`src/rtl/cpu_pkg.sv`:
```
// ============================================================================
//  Module  : cpu_pkg
//  Brief   : Shared types and constants for the instruction-fetch front end.
//  Rev     : 1.0
// ============================================================================
`default_nettype none

package cpu_pkg;

  localparam int IFQ_ADDR_W  = 32;
  localparam int IFQ_DATA_W  = 32;
  localparam int IFQ_PC_STEP = 4;

  typedef struct packed {
    logic [IFQ_ADDR_W-1:0] pc;
    logic [IFQ_DATA_W-1:0] instr;
  } ifq_entry_t;

  typedef enum logic [1:0] {
    IDLE  = 2'd0,
    RUN   = 2'd1,
    DRAIN = 2'd2
  } ifq_state_e;

endpackage

`default_nettype wire

```
`src/rtl/ifq_fifo.sv`:
```
// ============================================================================
//  Module  : ifq_fifo
//  Brief   : DEPTH-entry synchronous FIFO with flush; flush beats push/pop.
//  Rev     : 1.0
// ============================================================================
`default_nettype none

module ifq_fifo
  import cpu_pkg::*;
#(
  parameter int  DEPTH = 4,
  parameter type T     = ifq_entry_t
) (
  input  logic                   clk_i,
  input  logic                   rst_i,
  input  logic                   push_i,
  input  logic                   pop_i,
  input  logic                   flush_i,
  input  T                       data_i,
  output T                       data_o,
  output logic [$clog2(DEPTH):0] count_o
);

  localparam int PTR_W = $clog2(DEPTH);
  localparam int CNT_W = PTR_W + 1;

  T                 r_mem [DEPTH];
  logic [PTR_W-1:0] r_wr_ptr;
  logic [PTR_W-1:0] r_rd_ptr;
  logic [CNT_W-1:0] r_count;
  logic             w_push;
  logic             w_pop;

  assign w_pop  = pop_i && (r_count != '0);
  // A full queue only accepts a push when a pop frees the slot the same cycle.
  assign w_push = push_i && ((r_count != CNT_W'(DEPTH)) || w_pop);

  always_ff @(posedge clk_i or negedge rst_i) begin
    if (!rst_i) begin
      r_wr_ptr <= '0;
      r_rd_ptr <= '0;
      r_count  <= '0;
    end else if (flush_i) begin
      r_wr_ptr <= '0;
      r_rd_ptr <= '0;
      r_count  <= '0;
    end else begin
      if (w_push) r_wr_ptr <= r_wr_ptr + PTR_W'(1);
      if (w_pop)  r_rd_ptr <= r_rd_ptr + PTR_W'(1);
      case ({w_push, w_pop})
        2'b10:   r_count <= r_count + CNT_W'(1);
        2'b01:   r_count <= r_count - CNT_W'(1);
        default: r_count <= r_count;
      endcase
    end
  end

  always_ff @(posedge clk_i) begin
    if (w_push && !flush_i) r_mem[r_wr_ptr] <= data_i;
  end

  assign data_o  = r_mem[r_rd_ptr];
  assign count_o = r_count;

endmodule

`default_nettype wire

```
`src/rtl/if_fetch_queue.sv`:
```
// ============================================================================
//  Module  : if_fetch_queue
//  Brief   : Fetch PC owner, credit-limited imem requester and fetch queue.
//            Optional same-cycle bypass into IF/ID under IFQ_BYPASS_EN.
//  Rev     : 1.0
// ============================================================================
`default_nettype none

module if_fetch_queue
  import cpu_pkg::*;
#(
  parameter int                ADDR_W   = 32,
  parameter int                DATA_W   = 32,
  parameter int                DEPTH    = 4,
  parameter logic [ADDR_W-1:0] RESET_PC = '0
) (
  input  logic                   clk_i,
  input  logic                   rst_i,
  input  logic                   start_i,
  input  logic                   redirect_i,
  input  logic [ADDR_W-1:0]      redirect_pc_i,
  output logic                   imem_req_o,
  output logic [ADDR_W-1:0]      imem_addr_o,
  input  logic                   imem_gnt_i,
  input  logic                   imem_rvalid_i,
  input  logic [DATA_W-1:0]      imem_rdata_i,
  input  logic                   deq_ready_i,
  output logic                   deq_valid_o,
  output logic [DATA_W-1:0]      deq_instr_o,
  output logic [ADDR_W-1:0]      deq_pc_o,
  output logic [ADDR_W-1:0]      deq_pc4_o,
  output logic [$clog2(DEPTH):0] count_o
);

  localparam int                CNT_W   = $clog2(DEPTH) + 1;
  localparam logic [ADDR_W-1:0] PC_STEP = ADDR_W'(IFQ_PC_STEP);

  typedef struct packed {
    logic [ADDR_W-1:0] pc;
    logic [DATA_W-1:0] instr;
  } entry_t;

  ifq_state_e        r_state;
  ifq_state_e        w_state_next;
  logic [ADDR_W-1:0] r_fetch_pc;
  logic [ADDR_W-1:0] r_resp_pc;
  logic [CNT_W-1:0]  r_outstanding;
  logic [CNT_W-1:0]  r_discard_cnt;
  logic [CNT_W-1:0]  w_discard_next;
  logic [CNT_W-1:0]  w_count;
  logic [CNT_W:0]    w_credit_used;
  logic              w_grant;
  logic              w_accept;
  logic              w_push;
  logic              w_pop;
  entry_t            w_push_entry;
  entry_t            w_head;

  assign w_grant        = imem_req_o && imem_gnt_i;
  assign w_accept       = imem_rvalid_i && (r_discard_cnt == '0) && !redirect_i;
  // Everything still in flight after this cycle belongs to the old path.
  assign w_discard_next = r_outstanding - CNT_W'(imem_rvalid_i);
  assign w_credit_used  = {1'b0, w_count} + {1'b0, r_outstanding};
  assign w_pop          = (w_count != '0) && deq_ready_i && !redirect_i;
  assign w_push_entry   = '{pc: r_resp_pc, instr: imem_rdata_i};

  always_ff @(posedge clk_i or negedge rst_i) begin
    if (!rst_i) r_state <= IDLE;
    else        r_state <= w_state_next;
  end

  always_comb begin
    w_state_next = r_state;
    case (r_state)
      IDLE:    if (start_i) w_state_next = RUN;
      RUN:     if (!start_i && (r_outstanding == '0)) w_state_next = IDLE;
      DRAIN:   if (r_discard_cnt == '0) w_state_next = RUN;
      default: w_state_next = IDLE;
    endcase
    if (redirect_i && (w_discard_next != '0)) w_state_next = DRAIN;
  end

  always_comb begin
    imem_req_o = 1'b0;
    if ((r_state != IDLE) && start_i && !redirect_i &&
        (w_credit_used < (CNT_W+1)'(DEPTH)))
      imem_req_o = 1'b1;
  end

  assign imem_addr_o = r_fetch_pc;

  always_ff @(posedge clk_i or negedge rst_i) begin
    if (!rst_i) begin
      r_fetch_pc    <= RESET_PC;
      r_resp_pc     <= RESET_PC;
      r_outstanding <= '0;
      r_discard_cnt <= '0;
    end else begin
      r_outstanding <= r_outstanding + CNT_W'(w_grant) - CNT_W'(imem_rvalid_i);
      if (redirect_i) begin
        r_fetch_pc    <= redirect_pc_i;
        r_resp_pc     <= redirect_pc_i;
        r_discard_cnt <= w_discard_next;
      end else begin
        if (w_grant)  r_fetch_pc <= r_fetch_pc + PC_STEP;
        if (w_accept) r_resp_pc  <= r_resp_pc + PC_STEP;
        if (imem_rvalid_i && (r_discard_cnt != '0))
          r_discard_cnt <= r_discard_cnt - CNT_W'(1);
      end
    end
  end

`ifdef IFQ_BYPASS_EN
  logic w_bypass;
  assign w_bypass    = w_accept && (w_count == '0) && deq_ready_i;
  assign w_push      = w_accept && !w_bypass;
  assign deq_valid_o = (w_count != '0) || w_bypass;
  assign deq_instr_o = w_bypass ? imem_rdata_i : w_head.instr;
  assign deq_pc_o    = w_bypass ? r_resp_pc : w_head.pc;
`else
  assign w_push      = w_accept;
  assign deq_valid_o = (w_count != '0);
  assign deq_instr_o = w_head.instr;
  assign deq_pc_o    = w_head.pc;
`endif

  assign deq_pc4_o = deq_pc_o + PC_STEP;
  assign count_o   = w_count;

  ifq_fifo #(
    .DEPTH (DEPTH),
    .T     (entry_t)
  ) u_fifo (
    .clk_i   (clk_i),
    .rst_i   (rst_i),
    .push_i  (w_push),
    .pop_i   (w_pop),
    .flush_i (redirect_i),
    .data_i  (w_push_entry),
    .data_o  (w_head),
    .count_o (w_count)
  );

endmodule

`default_nettype wire

```
`config.mk`:
```
export PLATFORM = ihp-sg13g2
export DESIGN_NAME = if_fetch_queue
export DESIGN_NICKNAME = d
export VERILOG_FILES = /design/src/rtl/cpu_pkg.sv /design/src/rtl/ifq_fifo.sv /design/src/rtl/if_fetch_queue.sv
export SDC_FILE = /design/constraint.sdc
export NUM_CORES = 1
export LEC_CHECK = 0
export ABC_CLOCK_PERIOD_IN_PS = 3700
export BUFFER_PORTS_ARGS = -buffer_cell sg13g2_buf_2
export CAP_MARGIN = 25
export CORE_ASPECT_RATIO = 0.9
export CORE_MARGIN = 20
export CORE_UTILIZATION = 50
export CTS_BUF_LIST = sg13g2_buf_4
export CTS_CLUSTER_SIZE = 7
export DETAILED_ROUTE_END_ITERATION = 8
export GPL_ROUTABILITY_DRIVEN = 0
export GPL_TIMING_DRIVEN = 0
export HOLD_SLACK_MARGIN = 0.06
export PLACE_DENSITY = 0.72
export SLEW_MARGIN = 20
export SYNTH_ARGS = -nofsm -noshare
export SYNTH_HDL_FRONTEND = slang
export SYNTH_SLANG_ARGS = --single-unit
```
`constraint.sdc`:
```
create_clock -name clk_i -period 3.7 [get_ports clk_i]
set_clock_uncertainty 0.05 [all_clocks]
set_input_delay 0.37 -clock clk_i [delete_from_list [all_inputs] [get_ports clk_i]]
set_output_delay 0.37 -clock clk_i [all_outputs]
set_load 0.005 [all_outputs]
```
; After elaboration in Yosys (flattened, before gate mapping)
; Memory sizes are Yosys's and may differ from the RTL's.
; Cells that the tools add are included.
[word_totals]
reg_bits = 79
ram_bits = 256
input_bits = 71
output_inout_bits = 133
n_memories = 1
[mem_list]
columns = name, words, word_bits, read_ports, rd_ports_with_merged_regs, wr, line
row1 = u_fifo.r_mem, 4, 64, 1, 0, 1, ifq_fifo.sv:27  ; T r_mem [DEPTH];
[classes]
n_mux = 20
magnitude_cmp = 1
reduce_logical = 31
eq_ne = 8
addsub = 12
[ops]
columns = cell, count
row1 = 32-bit two-way mux, 4
row2 = 32-bit by 3-bit adder with 32-bit output (second input constant), 3
row3 = 2-bit two-way mux, 8
row4 = 1-bit logical AND, 14
row5 = 3-bit inequality test (second input constant), 4
row6 = 2-bit nonzero test, 6
row7 = 3-bit nonzero test, 4
row8 = 3-bit two-way mux, 3
row9 = 3-bit zero test, 2
row10 = 2-bit one-hot mux with 3 select lines, 1
row11 = 3-bit one-hot mux with 2 select lines, 1
row12 = 3-bit by 1-bit subtractor with 3-bit output, 2
row13 = 3-bit by 1-bit subtractor with 3-bit output (second input constant), 2
row14 = 2-bit by 1-bit adder with 2-bit output (second input constant), 2
row15 = 3-bit by 3-bit adder with 4-bit output, 1
row16 = 2-bit by 1-bit == test with 1-bit output (second input constant), 2
row17 = 2-bit == test (second input constant), 2
row18 = 4-bit by 3-bit < comparator with 1-bit output (second input constant), 1
row19 = 3-bit by 1-bit adder with 3-bit output, 1
row20 = 3-bit by 1-bit adder with 3-bit output (second input constant), 1
row21 = 1-bit two-way mux, 3
row22 = 3-bit AND reduction, 1
row23 = 1-bit zero test, 2
row24 = 2-bit zero test, 1
row25 = 1-bit logical OR, 1

; Depth between registers and ports, before layout
; Gate-level depths: netlist of the first run.
[logic_depth]
ltp_word = 9
ltp_mapped = 10

; Cells and area by module
; Synthesis of the first run repeated with hierarchy kept, for this count alone.
[hier_totals]
cells_unflattened = 1197
area_unflattened_um2 = 29561.8
[modules_own_cells]
columns = module, cells_per_inst, seq_area_each_um2, instances, area_per_inst_um2
row1 = ifq_fifo, 677, 12884.1, 1, 21282.9
row2 = if_fetch_queue, 520, 3429.2, 1, 8278.8

; Least setup slack after synthesis of the first run
; Ideal clock, no wire load.
[synth_path]
path_kind = register -> output
start = register u_fifo.r_rd_ptr[0]
end = output deq_pc_o[0]
setup_slack_ns = 1.819
required_ns = 3.280
arrival_ns = 1.461
stages_incl_launch_ff = 8
path_cell_list = dfrbpq_1 > buf_8 > buf_16 > buf_4 > buf_2 > buf_1 > mux4_1 > buf_1
[synth_via]
elab_chain_len = 1
[synth_lines]
columns = item, line
row1 = from (decl), ifq_fifo.sv:29  ; logic [PTR_W-1:0] r_rd_ptr;
row2 = from (signal assigned), ifq_fifo.sv:49  ; if (w_pop) r_rd_ptr <= r_rd_ptr + PTR_W'(1);
row3 = memory read 4 x 64 bit, --
row4 = to (decl), if_fetch_queue.sv:30  ; output logic [ADDR_W-1:0] deq_pc_o,
; No other way between the ends.

; Worst setup path in the final report of the first run
[layout_path]
start = register u_fifo.r_rd_ptr[0]
end = output deq_pc_o[1]
; The elaborated chain is that of the path after synthesis.

==> results of run 1 <==
## power by group
part,switching [µW],internal [µW],total (µW)
sequential,277,5910,6190
clock,889,836,1730
combinational,961,1320,2280
## cells in the mapped netlist
master / n / share of area
dfrbpq_1: 333 / 0.56
mux2_1: 269 / 0.17
buf_1: 73 / 0.018
nand2_1: 68 / 0.017
mux4_1: 64 / 0.084
o21ai_1: 64 / 0.020
xnor2_1: 58 / 0.029
nand3_1: 38 / 0.012
buf_2: 28 / 0.0087
inv_1: 28 / 0.0052
nor2_1: 26 / 0.0065
nand4_1: 24 / 0.0090
xor2_1: 19 / 0.0095
nor3_1: 17 / 0.0053
a21oi_1: 16 / 0.0050
and2_1: 14 / 0.0044
nand2b_1: 13 / 0.0040
nand3b_1: 11 / 0.0048
nor2b_1: 11 / 0.0034
buf_4: 9 / 0.0045
nor4_1: 9 / 0.0034
a22oi_1: 7 / 0.0026
and4_1: 7 / 0.0035
and3_1: 5 / 0.0022
a21o_1: 2 / 0.00087
buf_16: 2 / 0.0031
buf_8: 2 / 0.0016
nor4_2: 2 / 0.0015
or2_1: 2 / 0.00062
or3_1: 2 / 0.00087
a221oi_1: 1 / 0.00050
nand2_2: 1 / 0.00037
nor3_2: 1 / 0.00056
or4_1: 1 / 0.00050
tiehi: 1 / 0.00025
## timing repair
item	4_1_cts	5_1_grt
setup endpoints to repair	28	16
hold buffers	2	42
endpoints found under the hold margin	2	86
pin swaps	0	0
resized for setup	2	2
## worst reg2reg max path, delay by kind of cell, from the launching register on
family        cells  stage delay (ps)
buf+inv           8             1680
flops             1              190
xor+xnor          1              130
simple gates      1               40
## layout make-up
cell class / count / area, µm² / area share
clock buffer: 81 / 1180 / 0.0332
sequential: 333 / 16300 / 0.460
timing repair buffer: 321 / 3100 / 0.0874
tie: 256 / 1860 / 0.0524
multi-input combinational: 752 / 11600 / 0.327
inverter: 28 / 152 / 0.00430
buffer: 114 / 1050 / 0.0297
clock inverter: 35 / 209 / 0.00588
## per-layer routing
| layer | up-vias | global-route usage | share of wire |
|---|---|---|---|
| Metal5 | - | 0 | 0.00088 |
| Metal1 | 5799 | - | - |
| Metal4 | 3 | 0.000376 | 0.013 |
| Metal2 | 5091 | 0.226 | 0.53 |
| Metal3 | 149 | 0.162 | 0.46 |
## state kept, by name (all words and copies together) (netlist names)
signal / cells
u_fifo.r_mem: 256
imem_addr_o: 31
r_resp_pc: 31
r_discard_cnt: 3
r_outstanding: 3
u_fifo.count_o: 3
r_state: 2
u_fifo.r_rd_ptr: 2
u_fifo.r_wr_ptr: 2
## cell families after synthesis
group,share of synthesized area
AOI/OAI and AO/OA,0.0289
other,0.000249
and+or+nand+nor,0.0796
buffers and inverters,0.0414
xor gates and xnor gates,0.0384
muxes,0.251
DFF,0.560
## stage by stage
step	power, µW	instances	utilization	hold slack [ps]	area [µm²]
4_1_cts	10200	1878	0.614	66.4	34800
3_3_place_gp	8440	1684	0.579	221	32800
3_5_place_dp	8530	1760	0.589	227	33300
5_1_grt	10600	1920	0.626	60.5	35500
2_1_floorplan	7570	1483	-	212	31000
6_report	10200	1920	0.626	92.8	35500
## worst max path at each step
stage               slack, ps                from               to  cells past startpoint
floorplan                1820  u_fifo.r_rd_ptr[0]      deq_pc_o[0]                      7
CTS                        20  u_fifo.r_rd_ptr[0]  deq_instr_o[22]                     11
global route               20  u_fifo.r_rd_ptr[0]      deq_pc_o[1]                     12
finish                    260  u_fifo.r_rd_ptr[0]      deq_pc_o[1]                     12
detailed placement        200  u_fifo.r_rd_ptr[0]      deq_pc_o[1]                     12
global placement         1200  u_fifo.r_rd_ptr[0]    deq_pc4_o[31]                     10
==> results.sh, run 1 <==
export IMPL_status="complete, but fails checks"
export IMPL_violations="fanout limit"
export IMPL_first_iter_violations=451
export IMPL_area_delta_synth_final_pct=21.8
export IMPL_final_setup_viol_count=0
export IMPL_routedWlPerCell_um=30.9
export IMPL_syn_area_per_cell_um2=23.7
export IMPL_min_period_over_period=0.929
export IMPL_critPathMaxStageDelay_ps=330
export IMPL_crit_family="buffers and inverters"
export IMPL_end_kind="output pin"
export IMPL_n_tap_cell=0
export IMPL_htreeDepth=4
export IMPL_timing_rr_start="u_fifo.r_rd_ptr[0]"
export IMPL_drtAntennaViolNets=0
export IMPL_portBuffers=201
export IMPL_drv_slew=0
export IMPL_r2r_end="u_fifo.r_rd_ptr[0]"
export IMPL_grt_setup_unrepaired="no"
export IMPL_r2r_cells=10
export IMPL_num_nets_final=1951
export IMPL_final_common_cell="dfrbpq_1"
export IMPL_cts_setup_buffers=0
export IMPL_path_cells="buf_8 > buf_16 > buf_2 > buf_4 > buf_1 > buf_2 > buf_1 > buf_1 > buf_2 > mux4_1 > buf_1 > buf_2"
export IMPL_finalHoldViolCount=0
export IMPL_die_w_um=294
export IMPL_synthesis_instances=1228
export IMPL_drt_metal2_wl_um=31400
export IMPL_grt_pass1_vias=11699
export IMPL_rows=59
export IMPL_min_to="r_resp_pc[19]"
export IMPL_slowest_stage="buf_1"
export IMPL_path_buf_inv=11
export IMPL_grt_max_degree=17
export IMPL_criticalPathCategory="reg -> out"
export IMPL_grt_first_pass_wirelength_um=87400
export IMPL_vias=11042
export IMPL_ys_ff_latch=333
export IMPL_p_leak_uw=1.54
export IMPL_fanout_violations=1
export IMPL_viasPerCell=5.75
export IMPL_routed_wl_metal4_um=755
export IMPL_drive_gt1_frac=0.177
export IMPL_ys_warn_count=1
export IMPL_dp_slack_ps=201
export IMPL_antenna_found_initial=0
export IMPL_nFillCells=2737
export IMPL_worstHoldStart="redirect_pc_i[19]"
export IMPL_drc=0
export IMPL_diodes=0
export IMPL_start_util=0.514
export IMPL_cts_tree="built"
export IMPL_layout_min_cycle_time_ps=3440
export IMPL_yosysSeqAreaShare=0.560
export IMPL_finalSetupTns_ps=0
export IMPL_timing_fmax_mhz=291
export IMPL_netlist_area_um2=29100
export IMPL_finalWirelength_um=59300
export IMPL_clock_sinks=333
export IMPL_synth_distinct_cells=35
export IMPL_hp_class="in -> reg"
export IMPL_dp_hpwl_um=46000
export IMPL_clk_latency_ps=430
export IMPL_arrival_ps=3020
export IMPL_die_y_um=269
export IMPL_grt_usage=0.0956
export IMPL_start_kind="register"
export IMPL_path_clk_slew_ps=50
export IMPL_critPathRequiredTime_ps=3280
export IMPL_rrSetupSlack_ps=1480
export IMPL_ios=204
export IMPL_routed_wl_metal3_um=27000
export IMPL_worst_pin_slew_ps=472
export IMPL_maxCapViolCount=0
export IMPL_max_vdd_ir_drop_v=0.00322
export IMPL_setup_slack_ps=261
export IMPL_final_cell_mix="333 x dfrbpq_1, 269 x mux2_1, 256 x tiehi"
export IMPL_grt_ovfl_total=0
export IMPL_cts_made_buffers=74
export IMPL_relSlewSlack=0.812
export IMPL_cts_buffer_depth=3
export IMPL_cp_max_fo=8
export IMPL_hold_depth=3
export IMPL_powerDensity_nw_per_um2=288
export IMPL_die_area_um2=79200
export IMPL_firstDrtPassIters=5
export IMPL_cts_root_buf="buf_4"
export IMPL_core_region_area_um2=56600
(Power assumes the default switching activity.)
==> inputs of run 2 (changes only) <==
--- a/config.mk
+++ b/config.mk
@@ -10,14 +10,14 @@
 export CAP_MARGIN = 25
 export CORE_ASPECT_RATIO = 0.9
 export CORE_MARGIN = 20
-export CORE_UTILIZATION = 50
+export CORE_UTILIZATION = 35
 export CTS_BUF_LIST = sg13g2_buf_4
 export CTS_CLUSTER_SIZE = 7
 export DETAILED_ROUTE_END_ITERATION = 8
 export GPL_ROUTABILITY_DRIVEN = 0
 export GPL_TIMING_DRIVEN = 0
 export HOLD_SLACK_MARGIN = 0.06
-export PLACE_DENSITY = 0.72
+export REMOVE_ABC_BUFFERS = 1
 export SLEW_MARGIN = 20
 export SYNTH_ARGS = -nofsm -noshare
 export SYNTH_HDL_FRONTEND = slang
==> run 2 against run 1 <==
Effect of this change:
- the flow still finishes with violations (fanout limit)
- sequential share of layout area grew 0.50 points
- count of clock-buffer cells in the layout unchanged
- combinational power is 2% lower
- via count is 0.64% lower
- clock power increased by 2%
- maximum frequency is 2.8% higher
- routed wire length up 8.3%
- global-route usage fell by 1.8 points
- setup slack better by 95 ps
- critical path type unchanged
- critical endpoint is now deq_pc4_o[26]
- largest power group unchanged
==> results.sh, run 2 (synthesis gave the netlist of run 1 again) <==
export IMPL_clock_sinks=333
export IMPL_powerDensity_nw_per_um2=292
export IMPL_regMostFlops="u_fifo.r_mem"
export IMPL_worst_pin_slew_ps=738
export IMPL_seqCellArea_um2=16300
export IMPL_grt_usage=0.0772
export IMPL_dp_hpwl_um=48900
export IMPL_final_cell_area_um2=35100
export IMPL_maxCapViolCount=0
export IMPL_viasPerCell=5.87
export IMPL_routedWlPerCell_um=34.3
export IMPL_diodes=0
export IMPL_cts_tree="built"
export IMPL_cts_root_buf="buf_4"
export IMPL_finalWirelength_um=64200
export IMPL_cts_made_buffers=77
export IMPL_layout_min_cycle_time_ps=3340
export IMPL_setup_slack_ps=356
export IMPL_dpl_cell_area_um2=32600
export IMPL_final_setup_viol_count=0
export IMPL_vias=10971
export IMPL_final_common_cell="dfrbpq_1"
export IMPL_path_clk_slew_ps=50
export IMPL_multi_input_area_um2=11600
export IMPL_final_cell_mix="333 x dfrbpq_1, 269 x mux2_1, 256 x tiehi"
export IMPL_critPathRequiredTime_ps=3280
export IMPL_largest_reg_flops=256
export IMPL_max_vdd_ir_drop_v=0.00239
export IMPL_cp_max_fo=8
export IMPL_criticalPathCategory="reg -> out"
export IMPL_grt_first_pass_wirelength_um=94400
export IMPL_ios=204
export IMPL_drtAntennaViolNets=0
export IMPL_relSlewSlack=0.705
export IMPL_num_nets_final=1904
export IMPL_drive_gt1_frac=0.164
export IMPL_core_region_area_um2=81500
export IMPL_fanout_violations=1
export IMPL_drc=0
export IMPL_whs_ps=138
export IMPL_portBuffers=203
export IMPL_die_w_um=344
export IMPL_timing_fmax_mhz=299
export IMPL_grt_max_degree=17
export IMPL_status="complete, but fails checks"
export IMPL_end_kind="output pin"
export IMPL_start_util=0.357
export IMPL_first_iter_violations=383
export IMPL_antenna_found_initial=0
export IMPL_htreeDepth=4
export IMPL_grt_ovfl_total=0
export IMPL_cts_buffer_depth=3
export IMPL_min_period_over_period=0.904
export IMPL_drv_slew=0
export IMPL_grt_setup_unrepaired="no"
export IMPL_clk_latency_ps=460
export IMPL_firstDrtPassIters=4
export IMPL_die_y_um=314
export IMPL_rows=71
export IMPL_nFillCells=4732
export IMPL_dp_slack_ps=43.0
export IMPL_placed_cells=1684
export IMPL_grt_pass1_vias=12058
export IMPL_finalHoldViolCount=0
export IMPL_die_area_um2=108000
export IMPL_p_leak_uw=3.11
export IMPL_start_kind="register"
export IMPL_instances_no_fill=1869
export IMPL_violations="fanout limit"
export IMPL_area_delta_synth_final_pct=20.5
export IMPL_n_tap_cell=0
export IMPL_hp_class="in -> reg"
export IMPL_arrival_ps=2920
run 2: cell count changes in the layout (fill, tap and decap cells not counted):
cell           delta
buf_1            -34
buf_2            -26
dlygate4sd3_1    +20
buf_4             -6
inv_1             -3
buf_16            -2
buf_8             -2
inv_2             +2
nor2_1            -1
nor2_2            +1
run 2: cell type report:
cell class / count / area share
clock buffers: 81 / 0.0335
clock inverters: 34 / 0.00590
multi-input cells: 752 / 0.331
repair buffers: 385 / 0.108
flip-flops and latches: 333 / 0.465
tie cells: 256 / 0.0530
inverters: 28 / 0.00434
run 2: metal layers:
| layer | vias up | global-route usage | routed length (µm) |
|---|---|---|---|
| Metal4 | 0 | 0.000509 | 814 |
| Metal5 | - | 0 | 0 |
| Metal2 | 5133 | 0.178 | 32700 |
| Metal3 | 141 | 0.134 | 30600 |
| Metal1 | 5697 | - | - |
run 2: repair_timing:
item / CTS / global route
pin swaps: 3 / 0
hold endpoints to repair: 175 / 0
hold buffers: 64 / 0
setup buffers: 6 / 0
gates resized for setup: 2 / 2
setup endpoints to repair: 15 / 4
run 2: power by group:
group / internal, µW / switching, µW
clock: 837 / 934
sequential: 5910 / 324
combinational: 1290 / 942
total: 8040 / 2200
run 2: metrics by stage:
stage          total power (µW)  TNS, ps  utilization
6_report                  10200        0        0.430
5_1_grt                   10700        0        0.430
4_1_cts                   10300        0        0.430
3_5_place_dp               8510        0        0.399
3_3_place_gp               8670  -504110        0.390
2_1_floorplan              7630    -1760            -
run 2: worst max-delay path, stage by stage (launching register included):
cell and delay, ps:
dfrbpq_1 170, buf_1 230, buf_1 400, buf_2 320, mux4_1 310, and4_1 210, and2_1 220, nand4_1 160
buf_4 130, nand2b_1 110, xnor2_1 110, buf_2 90
run 2: worst paths after layout:
path | start | end | slack (ps) | cells after the start
max | u_fifo.r_rd_ptr[0] | deq_pc4_o[26] | 360 | 11
min | start_i | r_state[0] | 140 | 4
max reg2reg | imem_addr_o[9] | imem_addr_o[17] | 800 | 6
min reg2reg | u_fifo.r_mem[2][49] | u_fifo.r_mem[2][49] | 240 | 2
max in group asynchronous | rst_i | r_resp_pc[25] | 2570 | 5
min in group asynchronous | rst_i | imem_addr_o[6] | 220 | 2
